[src/rtl/alu_cmd_queue.sv]
// Issue queue feeding a combinational ALU: commands are buffered in a FIFO,
// the head is driven to the ALU, and its output is captured in a result register.
module alu_cmd_queue #(
  parameter int w     = 8,
  parameter int DEPTH = 4
) (
  input  logic                   clk,
  input  logic                   rst,
  input  logic                   in_valid,
  output logic                   in_ready,
  input  logic [w-1:0]           in_a,
  input  logic [w-1:0]           in_b,
  input  logic [1:0]             in_opcode,
  output logic [w-1:0]           alu_a,
  output logic [w-1:0]           alu_b,
  output logic [1:0]             alu_opcode,
  input  logic [w-1:0]           alu_out,
  output logic                   out_valid,
  input  logic                   out_ready,
  output logic [w-1:0]           out_result,
  output logic [1:0]             out_opcode,
  output logic [$clog2(DEPTH):0] count
);

  localparam int PW = $clog2(DEPTH);
  localparam int CW = PW + 1;
  localparam logic [CW-1:0] FULL = CW'(DEPTH);

  logic [w-1:0]  mem_a_q  [DEPTH];
  logic [w-1:0]  mem_b_q  [DEPTH];
  logic [1:0]    mem_op_q [DEPTH];

  logic [PW-1:0] wr_ptr_q, wr_ptr_d;
  logic [PW-1:0] rd_ptr_q, rd_ptr_d;
  logic [CW-1:0] count_q, count_d;
  logic          out_valid_q, out_valid_d;
  logic [w-1:0]  out_result_q, out_result_d;
  logic [1:0]    out_opcode_q, out_opcode_d;

  logic not_empty, free, push, pop;

  assign not_empty = (count_q != '0);
  assign in_ready  = (count_q != FULL);
  assign free      = !out_valid_q || out_ready;
  assign push      = in_valid && in_ready;
  assign pop       = not_empty && free;

  assign alu_a      = not_empty ? mem_a_q[rd_ptr_q]  : '0;
  assign alu_b      = not_empty ? mem_b_q[rd_ptr_q]  : '0;
  assign alu_opcode = not_empty ? mem_op_q[rd_ptr_q] : '0;

  assign out_valid  = out_valid_q;
  assign out_result = out_result_q;
  assign out_opcode = out_opcode_q;
  assign count      = count_q;

  always_comb begin
    wr_ptr_d     = wr_ptr_q;
    rd_ptr_d     = rd_ptr_q;
    count_d      = count_q;
    out_valid_d  = out_valid_q;
    out_result_d = out_result_q;
    out_opcode_d = out_opcode_q;
    if (push) wr_ptr_d = wr_ptr_q + 1'b1;
    if (pop) begin
      rd_ptr_d     = rd_ptr_q + 1'b1;
      out_result_d = alu_out;
      out_opcode_d = alu_opcode;
      out_valid_d  = 1'b1;
    end else if (out_valid_q && out_ready) begin
      out_valid_d  = 1'b0;
    end
    case ({push, pop})
      2'b10:   count_d = count_q + 1'b1;
      2'b01:   count_d = count_q - 1'b1;
      default: count_d = count_q;
    endcase
  end

  // Storage is not reset; entries are only observed while count says they are live.
  always_ff @(posedge clk) begin
    if (push) begin
      mem_a_q[wr_ptr_q]  <= in_a;
      mem_b_q[wr_ptr_q]  <= in_b;
      mem_op_q[wr_ptr_q] <= in_opcode;
    end
  end

  always_ff @(posedge clk) begin
    if (rst) begin
      wr_ptr_q     <= '0;
      rd_ptr_q     <= '0;
      count_q      <= '0;
      out_valid_q  <= 1'b0;
      out_result_q <= '0;
      out_opcode_q <= '0;
    end else begin
      wr_ptr_q     <= wr_ptr_d;
      rd_ptr_q     <= rd_ptr_d;
      count_q      <= count_d;
      out_valid_q  <= out_valid_d;
      out_result_q <= out_result_d;
      out_opcode_q <= out_opcode_d;
    end
  end

endmodule

[config.mk]
export PLATFORM = ihp-sg13g2
export DESIGN_NAME = alu_cmd_queue
export DESIGN_NICKNAME = d
export VERILOG_FILES = /design/src/rtl/alu_cmd_queue.sv
export SDC_FILE = /design/constraint.sdc
export NUM_CORES = 1
export LEC_CHECK = 0
export BUFFER_PORTS_ARGS = -buffer_cell sg13g2_buf_2
export CAP_MARGIN = 25
export CORE_MARGIN = 22
export CORE_UTILIZATION = 61
export DETAILED_ROUTE_END_ITERATION = 7
export HOLD_SLACK_MARGIN = 0.06
export PLACE_DENSITY = 0.87
export SLEW_MARGIN = 20
export SYNTH_ARGS = -nofsm -noshare
export SYNTH_HDL_FRONTEND = slang
export SYNTH_SLANG_ARGS = --single-unit
[constraint.sdc]
create_clock -name clk -period 2.9 [get_ports clk]
set_input_delay 0.29 -clock clk [delete_from_list [all_inputs] [get_ports clk]]
set_output_delay 0.29 -clock clk [all_outputs]
set_load 0.02 [all_outputs]
After elaboration in Yosys (flattened, before gate mapping) --
Memories as Yosys holds them, arrays and structs flattened. A register that Yosys moved wholly into a read port is not among the register bits. Index checks and enable logic that the tools add are counted. W data, S select, Z words.
Storage, ports and cells: memories 3, bits in writable memories 72, input port bits 30, logic and storage cells 38, output and inout port bits 33, flip-flop bits (word level) 18
Cells by class: eq/ne operators 3, mux-type cells 14, $add $sub $neg 4, reductions and logical operators 8
Memories:
- mem_a_q | depth 4, width 8, read ports 1, clocked after memory_dff 1, write ports 1, RTL line 29 | logic [w-1:0] mem_a_q [DEPTH];
- mem_b_q | depth 4, width 8, read ports 1, clocked after memory_dff 1, write ports 1, RTL line 30 | logic [w-1:0] mem_b_q [DEPTH];
- mem_op_q | depth 4, width 2, read ports 1, clocked after memory_dff 1, write ports 1, RTL line 31 | logic [1:0] mem_op_q [DEPTH];
Operator list (number):
- $mux W8 | 2
- $mux W2 | 7
- $pmux W3 S2 | 1
- $add A2 B1 Y2 const B | 2
- $mux W1 | 4
- $reduce_bool A2 Y1 | 2
- $add A3 B1 Y3 const B | 1
- $logic_and A1 B1 Y1 | 3
- $ne A3 B3 Y1 const B | 1
- $reduce_bool A3 Y1 | 1
- $sub A3 B1 Y3 const B | 1
- $eq A2 B1 Y1 const B | 1
- $eq A2 B2 Y1 const B | 1
- $logic_not A1 Y1 | 1
- $logic_or A1 B1 Y1 | 1

Logic depth before layout (Yosys ltp) --
Gate-level depths: netlist (run 1).
depth after elaboration 5, depth in mapped cells 6

Least setup slack after synthesis (run 1) --
No wires, ideal clock.
path type reg-to-output, from register count_q[0] (netlist: count[0]), to output port alu_a[6], required time 2.610 ns, data arrival time 0.888 ns, path slack 1.722 ns, buffers on the path 2, cell stages (with the launch flop) 5, cells stage by stage dfrbpq_1 or3_1 buf_1 buf_1 and2_1
On the way: longest elaborated chain between the ends 2
RTL lines:
- start, declared | RTL line 35 | logic [CW-1:0] count_q, count_d;
- start signal, assigned | RTL line 100 | count_q <= count_d;
- $reduce_bool A3 Y1 | RTL line 42 | assign not_empty = (count_q != '0);
- $mux W8 | RTL line 48 | assign alu_a = not_empty ? mem_a_q[rd_ptr_q] : '0;
- end, declared | RTL line 14 | output logic [w-1:0] alu_a,
No other way between the ends.

==> results.json, run 1 <==
{
  "report.final.hold_viol_count": 0,
  "critical_path_arrival_ns": 1.52,
  "die-area_sq_um": 24200,
  "report.final.setup_viol": 0,
  "grt_pass1_vias": 2896,
  "yosys.cell_types.count": 26,
  "floorplan.die.width_microns": 155,
  "detailedRoute.firstIterationViolations": 104,
  "design.final.nets": 499,
  "synth_area_per_cell_sq_um": 25.8,
  "pin_count_of_the_biggest_net_entering_global_routing": 17,
  "endpoint_kind": "output port",
  "grt.total_usage_pct": 7.29,
  "yosys.area.top_type": "sg13g2_dfrbpq_1",
  "final_cell_mix": "92 x sg13g2_dfrbpq_1, 92 x sg13g2_tiehi, 72 x sg13g2_mux2_1",
  "tightestPinTransition_ns": 0.368,
  "grt_busiest_layer": "Metal2",
  "fin_crit_sh_pct": 62.4,
  "fin_crit_ns": 1.81,
  "ir_worst_vdd_uv": 3080,
  "route.vias.total": 2605,
  "port-buffer-count": 62,
  "fin_area_sq_um": 9110,
  "worstSetupStartpointType": "flop",
  "antenna_found_initial": 0,
  "cts.reportedPaths.clkPinSlew_ns": 0.03,
  "timing.clock.skew_ns": 0.00871,
  "cts.repair.resized": 0,
  "drt-vias-per-instance": 5.53,
  "grt-ovfl-total": 0,
  "worst_slew_margin_rel_pct": 85.3,
  "dp_hpwl_mm": 9.63,
  "final_cell_count_no_fill": 471,
  "internal_power_w": 0.00284,
  "post_drt_wl_per_cell_microns": 26.3,
  "cts.hold.buffers_added": 0,
  "timing.setup.tns_ns": 0,
  "numCtsBuffers": 17,
  "outcome": "finished with violations",
  "failed_checks": "max-fanout violations",
  "cts_root_buffer": "sg13g2_buf_4",
  "cts.sinks": 92,
  "drt_pre_antenna_iters": 4,
  "fillCellCount": 502,
  "synth-seq-area-share_pct": 59.5,
  "post_cts.repair.setup_buffers": 0,
  "max_cap_violations": 0,
  "site_row_count": 29,
  "switchingPower_w": 0.000591,
  "antenna-diode-count": 0,
  "switching_part_of_the_total_power_pct": 17.2,
  "grt_util_metal4_pct": 0,
  "placeableCoreArea_sq_um": 12200,
  "synth_seq_cells": 92,
  "timing.rr.start": "count[2]",
  "use_metal3_pct": 11.7,
  "initial_utilization_pct": 62.3,
  "sequentialPowerShare_pct": 65.6,
  "insertion_delay_ns": 0.33,
  "flow.area_growth_from_synthesis_pct": 20.3,
  "crit_fanout": 7,
  "place_area_sq_um": 8700,
  "worst-endpoint-required_ns": 2.61,
  "timing.setup.critical_path_class": "flop to output port",
  "clockPowerShare_pct": 21.0,
  "place.gp.congestion": 0.526,
  "postSynthCellCount": 294,
  "design.portCount": 63,
  "hold_path_class": "input port to flop",
  "taps": 0,
  "first_pass_grt_wire_length_mm": 19.5,
  "drive_above_1_share_pct": 17.2,
  "timing.fmax_ghz": 0.552,
  "ctsLongestPathBuffers": 2,
  "placed_insts": 450,
  "die_height_microns": 155,
  "post_synth_top_area_share_pct": 59.5,
  "mappedNetlistArea_sq_um": 7570,
  "netlist_top_cells_area": "sg13g2_dfrbpq_1 60%, sg13g2_mux2_1 17%, sg13g2_mux4_1 9.1%, sg13g2_nand2_1 2.4%, sg13g2_and2_1 2.2%",
  "power.density_cell_area_nw_per_um2": 377,
  "drv_slew": 0,
  "drt_wl_total_mm": 12.4,
  "power.combinational.fraction_pct": 13.4,
  "grt_use_metal2_pct": 18.2,
  "fanout_violations": 1,
  "leakagePower_nw": 251,
  "detail_route.drc_violations": 0,
  "yosys_warnings": 1,
  "grt_setup_unrepaired": "false",
  "tritoncts": "built",
  "route.antenna.remaining_nets": 0,
  "power_w": 0.00343,
  "timing.hold.worst.start": "alu_out[7]",
  "cts-htree-levels": 4
}
[final timing paths]
path | to | slack [ns] | cells after the start
worst max-delay path | alu_opcode[0] | 1.09 | 4
worst min-delay path | out_result[7] | 0.13 | 3
worst max register to register | mem_op_q[2][0] | 1.54 | 4
worst min register to register | out_result[3] | 0.30 | 2
[worst max-delay path, stage by stage, from the launching register on]
cell	delay, ns
sg13g2_dfrbpq_1	0.31
sg13g2_buf_1	0.36
sg13g2_mux4_1	0.32
sg13g2_and2_1	0.09
sg13g2_buf_2	0.10
[power groups by stage]
stage               Clock, W  Combinational [W]  Sequential (W)
floorplan                  0           0.000360         0.00223
global placement           0           0.000442         0.00226
detailed placement         0           0.000458         0.00227
CTS                 0.000736           0.000463         0.00225
global route        0.000775           0.000501         0.00227
finish              0.000722           0.000461         0.00225
[cell usage after synthesis]
cell / n
sg13g2_a21oi_1: 13
sg13g2_a21o_1: 2
sg13g2_buf_4: 5
sg13g2_dfrbpq_1: 92
sg13g2_xnor2_1: 2
sg13g2_inv_1: 6
sg13g2_xor2_1: 1
sg13g2_buf_8: 5
sg13g2_and3_1: 1
sg13g2_nor2b_1: 1
sg13g2_nand2b_1: 1
sg13g2_a221oi_1: 2
sg13g2_o21ai_1: 3
sg13g2_and2_1: 18
sg13g2_mux4_1: 18
sg13g2_buf_1: 6
sg13g2_nand2_1: 25
sg13g2_buf_2: 1
sg13g2_nor2_1: 6
sg13g2_tiehi: 1
sg13g2_nor2_2: 1
sg13g2_or3_1: 1
sg13g2_nand3_1: 8
sg13g2_a21oi_2: 1
sg13g2_nor3_1: 2
sg13g2_mux2_1: 72
[cell type report]
| type | instances | area [sq um] | share of cell area, % |
|---|---|---|---|
| timing repair buffer | 82 | 708 | 7.77 |
| sequential | 92 | 4510 | 49.5 |
| clock buffer | 17 | 392 | 4.30 |
| tie | 92 | 668 | 7.33 |
| clock inverter | 4 | 21.8 | 0.239 |
| inverter | 6 | 32.7 | 0.358 |
| multi-input combinational | 178 | 2780 | 30.5 |
[kinds of logic after synthesis]
family / synth area share, %
compound gates: 2.83
xor+xnor: 0.575
buf+inv: 3.64
flops: 59.5
mux: 26.3
other cells: 0.0958
simple gates: 7.04
[registers in the layout, indices dropped and copies added, names as in the netlist, named ones only]
signal,flops
mem_a_q,32
mem_b_q,32
mem_op_q,8
out_result,8
count,3
out_opcode,2
rd_ptr_q,2
wr_ptr_q,2
out_valid,1
[per-layer routing]
layer / routed length (microns) / part of all wire, % / vias up
Metal5: 0 / 0 / -
Metal4: 64 / 0.52 / 0
Metal3: 5490 / 44 / 22
Metal2: 6830 / 55 / 1179
Metal1: - / - / 1404
[metrics by stage]
stage / utilization (%) / setup WS (ns) / hold WS [ns]
6_report: 75.0 / 1.09 / 0.129
5_1_grt: 75.0 / 0.997 / 0.0930
4_1_cts: 75.0 / 1.06 / 0.114
3_5_place_dp: 71.6 / 1.41 / 0.292
3_3_place_gp: 71.6 / 1.42 / 0.285
2_1_floorplan: - / 1.72 / 0.299
Note: power is estimated with default switching activity, not from simulation.
==> inputs of run 2 (changes only) <==
--- a/config.mk
+++ b/config.mk
@@ -8,10 +8,10 @@
 export BUFFER_PORTS_ARGS = -buffer_cell sg13g2_buf_2
 export CAP_MARGIN = 25
 export CORE_MARGIN = 22
-export CORE_UTILIZATION = 61
+export CORE_UTILIZATION = 57
 export DETAILED_ROUTE_END_ITERATION = 7
 export HOLD_SLACK_MARGIN = 0.06
-export PLACE_DENSITY = 0.87
+export PLACE_DENSITY = 0.82
 export SLEW_MARGIN = 20
 export SYNTH_ARGS = -nofsm -noshare
 export SYNTH_HDL_FRONTEND = slang
==> constraint.sdc (replaced) <==
create_clock -name clk -period 1.81 [get_ports clk]
set_input_delay 0.181 -clock clk [delete_from_list [all_inputs] [get_ports clk]]
set_output_delay 0.181 -clock clk [all_outputs]
set_load 0.02 [all_outputs]
==> results.json, run 2 (synthesized netlist as in run 1, its figures left out) <==
{
  "power.combinational.fraction_pct": 13.9,
  "drt_pre_antenna_iters": 4,
  "first_pass_grt_wire_length_mm": 19.9,
  "antenna-diode-count": 0,
  "cts.reportedPaths.clkPinSlew_ns": 0.03,
  "layout.core_utilization_pct": 73.6,
  "cts.sinks": 92,
  "site_row_count": 30,
  "worst-endpoint-required_ns": 1.63,
  "placeableCoreArea_sq_um": 13000,
  "route.vias.total": 2705,
  "fin_crit_sh_pct": 90.5,
  "flow.area_growth_from_synthesis_pct": 26.4,
  "endpoint_kind": "output port",
  "clockPowerShare_pct": 20.8,
  "route.antenna.remaining_nets": 0,
  "largest_registers": "mem_a_q (32), mem_b_q (32)",
  "timing.fmax_ghz": 0.610,
  "detail_route.drc_violations": 0,
  "tritoncts": "built",
  "cts.repair.resized": 0,
  "report.final.hold_viol_count": 0,
  "cts_root_buffer": "sg13g2_buf_4",
  "fin_area_sq_um": 9570,
  "place.gp.congestion": 0.542,
  "fillCellCount": 521,
  "tightestPinTransition_ns": 0.284,
  "max_cap_violations": 0,
  "insertion_delay_ns": 0.33,
  "outcome": "finished with violations",
  "critical_path.reg2reg.endpoint": "out_result[0]",
  "ir_worst_vdd_uv": 9080,
  "dp_hpwl_mm": 9.49,
  "timing.reg2reg.setup_slack_ns": 0.34,
  "worst_slew_margin_rel_pct": 88.7,
  "cts-htree-levels": 4,
  "post_drt_wl_per_cell_microns": 25.3,
  "critical_path_arrival_ns": 1.46,
  "ctsLongestPathBuffers": 2,
  "fin_crit_ns": 1.64,
  "grt_setup_unrepaired": "false",
  "place_area_sq_um": 8730,
  "power.density_cell_area_nw_per_um2": 577,
  "worst_setup_path_endpoint": "alu_a[2]",
  "fanout_violations": 1,
  "drt_wl_total_mm": 12.7,
  "sequentialPowerShare_pct": 65.2,
  "die_height_microns": 159,
  "grt_pass1_vias": 2965,
  "report.final.setup_viol": 0,
  "crit_fanout": 7,
  "failed_checks": "max-fanout violations",
  "timing.clock.skew_ns": 0.00440,
  "grt.total_usage_pct": 6.92,
  "grt-ovfl-total": 0,
  "design.portCount": 63,
  "worstRegToRegCells": 7,
  "initial_utilization_pct": 58.2,
  "detailedRoute.firstIterationViolations": 130,
  "drv_slew": 0,
  "antenna_found_initial": 0,
  "internal_power_w": 0.00458,
  "post_cts.repair.setup_buffers": 0,
  "die-area_sq_um": 25400,
  "port-buffer-count": 62,
  "final.hold.worst_slack_ns": 0.0784,
  "timing.rr.start": "count[0]",
  "design.final.nets": 529,
  "final_cell_mix": "92 x sg13g2_dfrbpq_1, 92 x sg13g2_tiehi, 72 x sg13g2_mux2_1",
  "cts.hold.buffers_added": 20,
  "pin_count_of_the_biggest_net_entering_global_routing": 17,
  "worstSetupStartpointType": "flop",
  "leakagePower_nw": 289,
  "taps": 0,
  "timing.setup.tns_ns": 0,
  "drt-vias-per-instance": 5.40,
  "numCtsBuffers": 17,
  "switching_part_of_the_total_power_pct": 17.0,
  "switchingPower_w": 0.000939,
  "timing.setup.critical_path_class": "flop to output port",
  "hold_path_class": "input port to flop",
  "drive_above_1_share_pct": 16.6,
  "floorplan.die.width_microns": 159
}
run 2: changes by cell type in the layout (fill, tap and decap cells not counted), sizes merged:
cell,change
dlygate4sd3,+26
buf,+4
run 2: power groups by stage:
stage / clock network (W) / registers [W] / logic [W]
4_1_cts: 0.00118 / 0.00361 / 0.000767
2_1_floorplan: 0 / 0.00357 / 0.000577
3_5_place_dp: 0 / 0.00364 / 0.000731
5_1_grt: 0.00125 / 0.00364 / 0.000836
6_report: 0.00115 / 0.00360 / 0.000770
3_3_place_gp: 0 / 0.00362 / 0.000711
run 2: metal layers:
layer / wire length (microns) / vias to the layer above / global-route usage [%]
Metal5: 0 / - / 0
Metal3: 5630 / 27 / 10.9
Metal2: 6920 / 1216 / 17.5
Metal4: 103 / 0 / 0
Metal1: - / 1462 / -
run 2: cell type report:
| type | instances | area, sq um | area share, % |
|---|---|---|---|
| sequential | 92 | 4510 | 47.1 |
| multi-input combinational | 178 | 2780 | 29.1 |
| timing repair buffer | 112 | 1160 | 12.2 |
| tie | 92 | 668 | 6.98 |
| clock buffer | 17 | 392 | 4.10 |
| inverter | 6 | 32.7 | 0.341 |
| clock inverter | 4 | 21.8 | 0.228 |
run 2: worst min path at each step:
stage,cells past startpoint,to,startpoint,slack (ns)
6_report,2,mem_b_q[3][7],in_b[7],0.08
5_1_grt,2,mem_b_q[0][7],in_b[7],0.06
4_1_cts,2,mem_b_q[0][5],in_b[5],0.06
3_5_place_dp,2,out_result[2],out_result[2],0.29
3_3_place_gp,2,out_result[0],out_result[0],0.28
2_1_floorplan,2,out_result[0],alu_out[0],0.29
run 2: metrics by stage:
stage,power [W],setup slack (ns),instances
5_1_grt,0.00573,0.0578,501
3_3_place_gp,0.00433,0.504,454
6_report,0.00552,0.171,501
4_1_cts,0.00555,0.140,495
3_5_place_dp,0.00437,0.474,454
2_1_floorplan,0.00415,0.692,385
run 2: worst max-delay path, cell delays in order (launching register included):
cell and delay (ns):
sg13g2_dfrbpq_1 0.35, sg13g2_buf_1 0.30, sg13g2_mux4_1 0.29, sg13g2_and2_1 0.09
sg13g2_buf_2 0.10
==> inputs of run 3 (changes only) <==
==> constraint.sdc (replaced) <==
create_clock -name clk -period 1.81 [get_ports clk]
set_input_delay 0.181 -clock clk [delete_from_list [all_inputs] [get_ports clk]]
set_output_delay 0.181 -clock clk [all_outputs]
set_load 0.05 [all_outputs]
==> results.json, run 3 (synthesized netlist as in run 1, its figures left out) <==
{
  "outcome": "finished with violations",
  "failed_checks": "max-fanout violations",
  "die-area_sq_um": 25400,
  "floorplan.die.width_microns": 159,
  "worstSetupStartpointType": "flop",
  "antenna-diode-count": 0,
  "ff_latch_area_sq_um": 4510,
  "fin_crit_ns": 1.68,
  "drt_pre_antenna_iters": 4,
  "power.combinational.fraction_pct": 15.0,
  "cts.repair.resized": 0,
  "power.density_cell_area_nw_per_um2": 583,
  "flow.area_growth_from_synthesis_pct": 26.9,
  "drt_wl_total_mm": 12.8,
  "place.gp.congestion": 0.542,
  "port-buffer-count": 62,
  "clockPowerShare_pct": 20.7,
  "timing.hold.worst.start": "in_valid",
  "final_cell_mix": "92 x sg13g2_dfrbpq_1, 92 x sg13g2_tiehi, 72 x sg13g2_mux2_1",
  "detailedRoute.firstIterationViolations": 119,
  "final_cell_count_no_fill": 502,
  "max_cap_violations": 0,
  "worst-endpoint-required_ns": 1.63,
  "taps": 0,
  "leakagePower_nw": 289,
  "cts_root_buffer": "sg13g2_buf_4",
  "dp_worst_setup_slack_ns": 0.388,
  "pin_count_of_the_biggest_net_entering_global_routing": 17,
  "detail_route.drc_violations": 0,
  "worst_slew_margin_rel_pct": 81.6,
  "dp_hpwl_mm": 9.41,
  "report.final.hold_viol_count": 0,
  "initial_utilization_pct": 58.2,
  "switching_part_of_the_total_power_pct": 18.1,
  "tightestPinTransition_ns": 0.461,
  "grt_setup_unrepaired": "false",
  "crit_fanout": 8,
  "insertion_delay_ns": 0.33,
  "hold_path_class": "input port to flop",
  "ir_worst_vdd_uv": 6370,
  "drive_above_1_share_pct": 16.9,
  "endpoint_kind": "output port",
  "critical_path_arrival_ns": 1.50,
  "internal_power_w": 0.00459,
  "cts-htree-levels": 4,
  "route.metal4.wl_microns": 181,
  "final.hold.worst_slack_ns": 0.0808,
  "cts.reportedPaths.clkPinSlew_ns": 0.04,
  "largest_registers": "mem_a_q (32), mem_b_q (32)",
  "fanout_violations": 1,
  "placeableCoreArea_sq_um": 13000,
  "ctsLongestPathBuffers": 2,
  "grt_pass1_vias": 2940,
  "timing.clock.skew_ns": 0.00309,
  "design.portCount": 63,
  "fin_crit_sh_pct": 93.1,
  "timing.setup.tns_ns": 0,
  "placed_insts": 453,
  "drv_slew": 0,
  "sequentialPowerShare_pct": 64.3,
  "route.antenna.remaining_nets": 0,
  "area_taken_by_multi_input_logic_gates_sq_um": 2780,
  "timing.rr.start": "count[0]",
  "cts.sinks": 92,
  "timing.fmax_ghz": 0.594,
  "die_height_microns": 159,
  "tritoncts": "built",
  "site_row_count": 30,
  "timing.setup.critical_path_class": "flop to output port",
  "post_drt_wl_per_cell_microns": 25.4,
  "route.vias.total": 2711,
  "post_cts.repair.setup_buffers": 0,
  "numCtsBuffers": 17,
  "fillCellCount": 508,
  "antenna_found_initial": 0,
  "design.final.nets": 530,
  "grt.total_usage_pct": 7.04,
  "worst_slack_ns": 0.125,
  "metal3_wire_length_mm": 5.42,
  "first_pass_grt_wire_length_mm": 20.0,
  "wl_metal2_mm": 7.15,
  "switchingPower_w": 0.00101,
  "drt-vias-per-instance": 5.40,
  "grt-ovfl-total": 0,
  "report.final.setup_viol": 0
}
==> run 3: changes by cell type in the layout (fill, tap and decap cells not counted) <==
| cell | before | now |
|---|---|---|
| sg13g2_dlygate4sd3_1 | 26 | 28 |
| sg13g2_buf_1 | 22 | 19 |
| sg13g2_buf_4 | 1 | 3 |
==> run 3: what timing repair did <==
item,CTS,global route
hold buffers,27,1
endpoints found under the setup margin,0,0
hold endpoints to repair,64,1
==> run 3: area by class of cell <==
class | count | share of cell area [%]
clock buffers | 17 | 4.08
clock inverters | 4 | 0.227
tie cells | 92 | 6.95
inverters | 6 | 0.340
flip-flops and latches | 92 | 46.9
multi-input cells | 178 | 29.0
repair buffers | 113 | 12.5
==> run 3: power groups by stage <==
stage	clock network, W	logic (W)	registers, W
after floorplan	0	0.000626	0.00359
after CTS	0.00118	0.000841	0.00361
after detailed placement	0	0.000797	0.00364
after global routing	0.00125	0.000907	0.00364
final	0.00116	0.000839	0.00360
after global placement	0	0.000777	0.00362
==> run 3: worst max-delay path, cell delays in order (launching register included) <==
cell and delay, ns:
sg13g2_dfrbpq_1 0.40, sg13g2_buf_4 0.28, sg13g2_mux4_1 0.27, sg13g2_and2_1 0.08, sg13g2_buf_2 0.13
==> run 3: worst paths after layout <==
path	to	slack, ns	cells past startpoint
worst max register to register	out_result[2]	0.34	7
worst min-delay path	count[2]	0.08	3
worst max-delay path	alu_opcode[1]	0.13	4
worst min register to register	out_result[5]	0.31	2
==> run 3: stage by stage <==
step,util [%],instance area [sq um],power (W)
final,73.9,9610,0.00560
after global routing,73.9,9610,0.00580
after CTS,73.7,9590,0.00563
after detailed placement,67.2,8740,0.00444
after global placement,67.2,8740,0.00440
after floorplan,-,8230,0.00422
==> run 3: routing by layer <==
layer,up-vias,GRT usage (%),share of wire [%]
Metal1,1466,-,-
Metal2,1200,18.6,56
Metal3,45,10.5,43
Metal4,0,0,1.4
Metal5,-,0,0
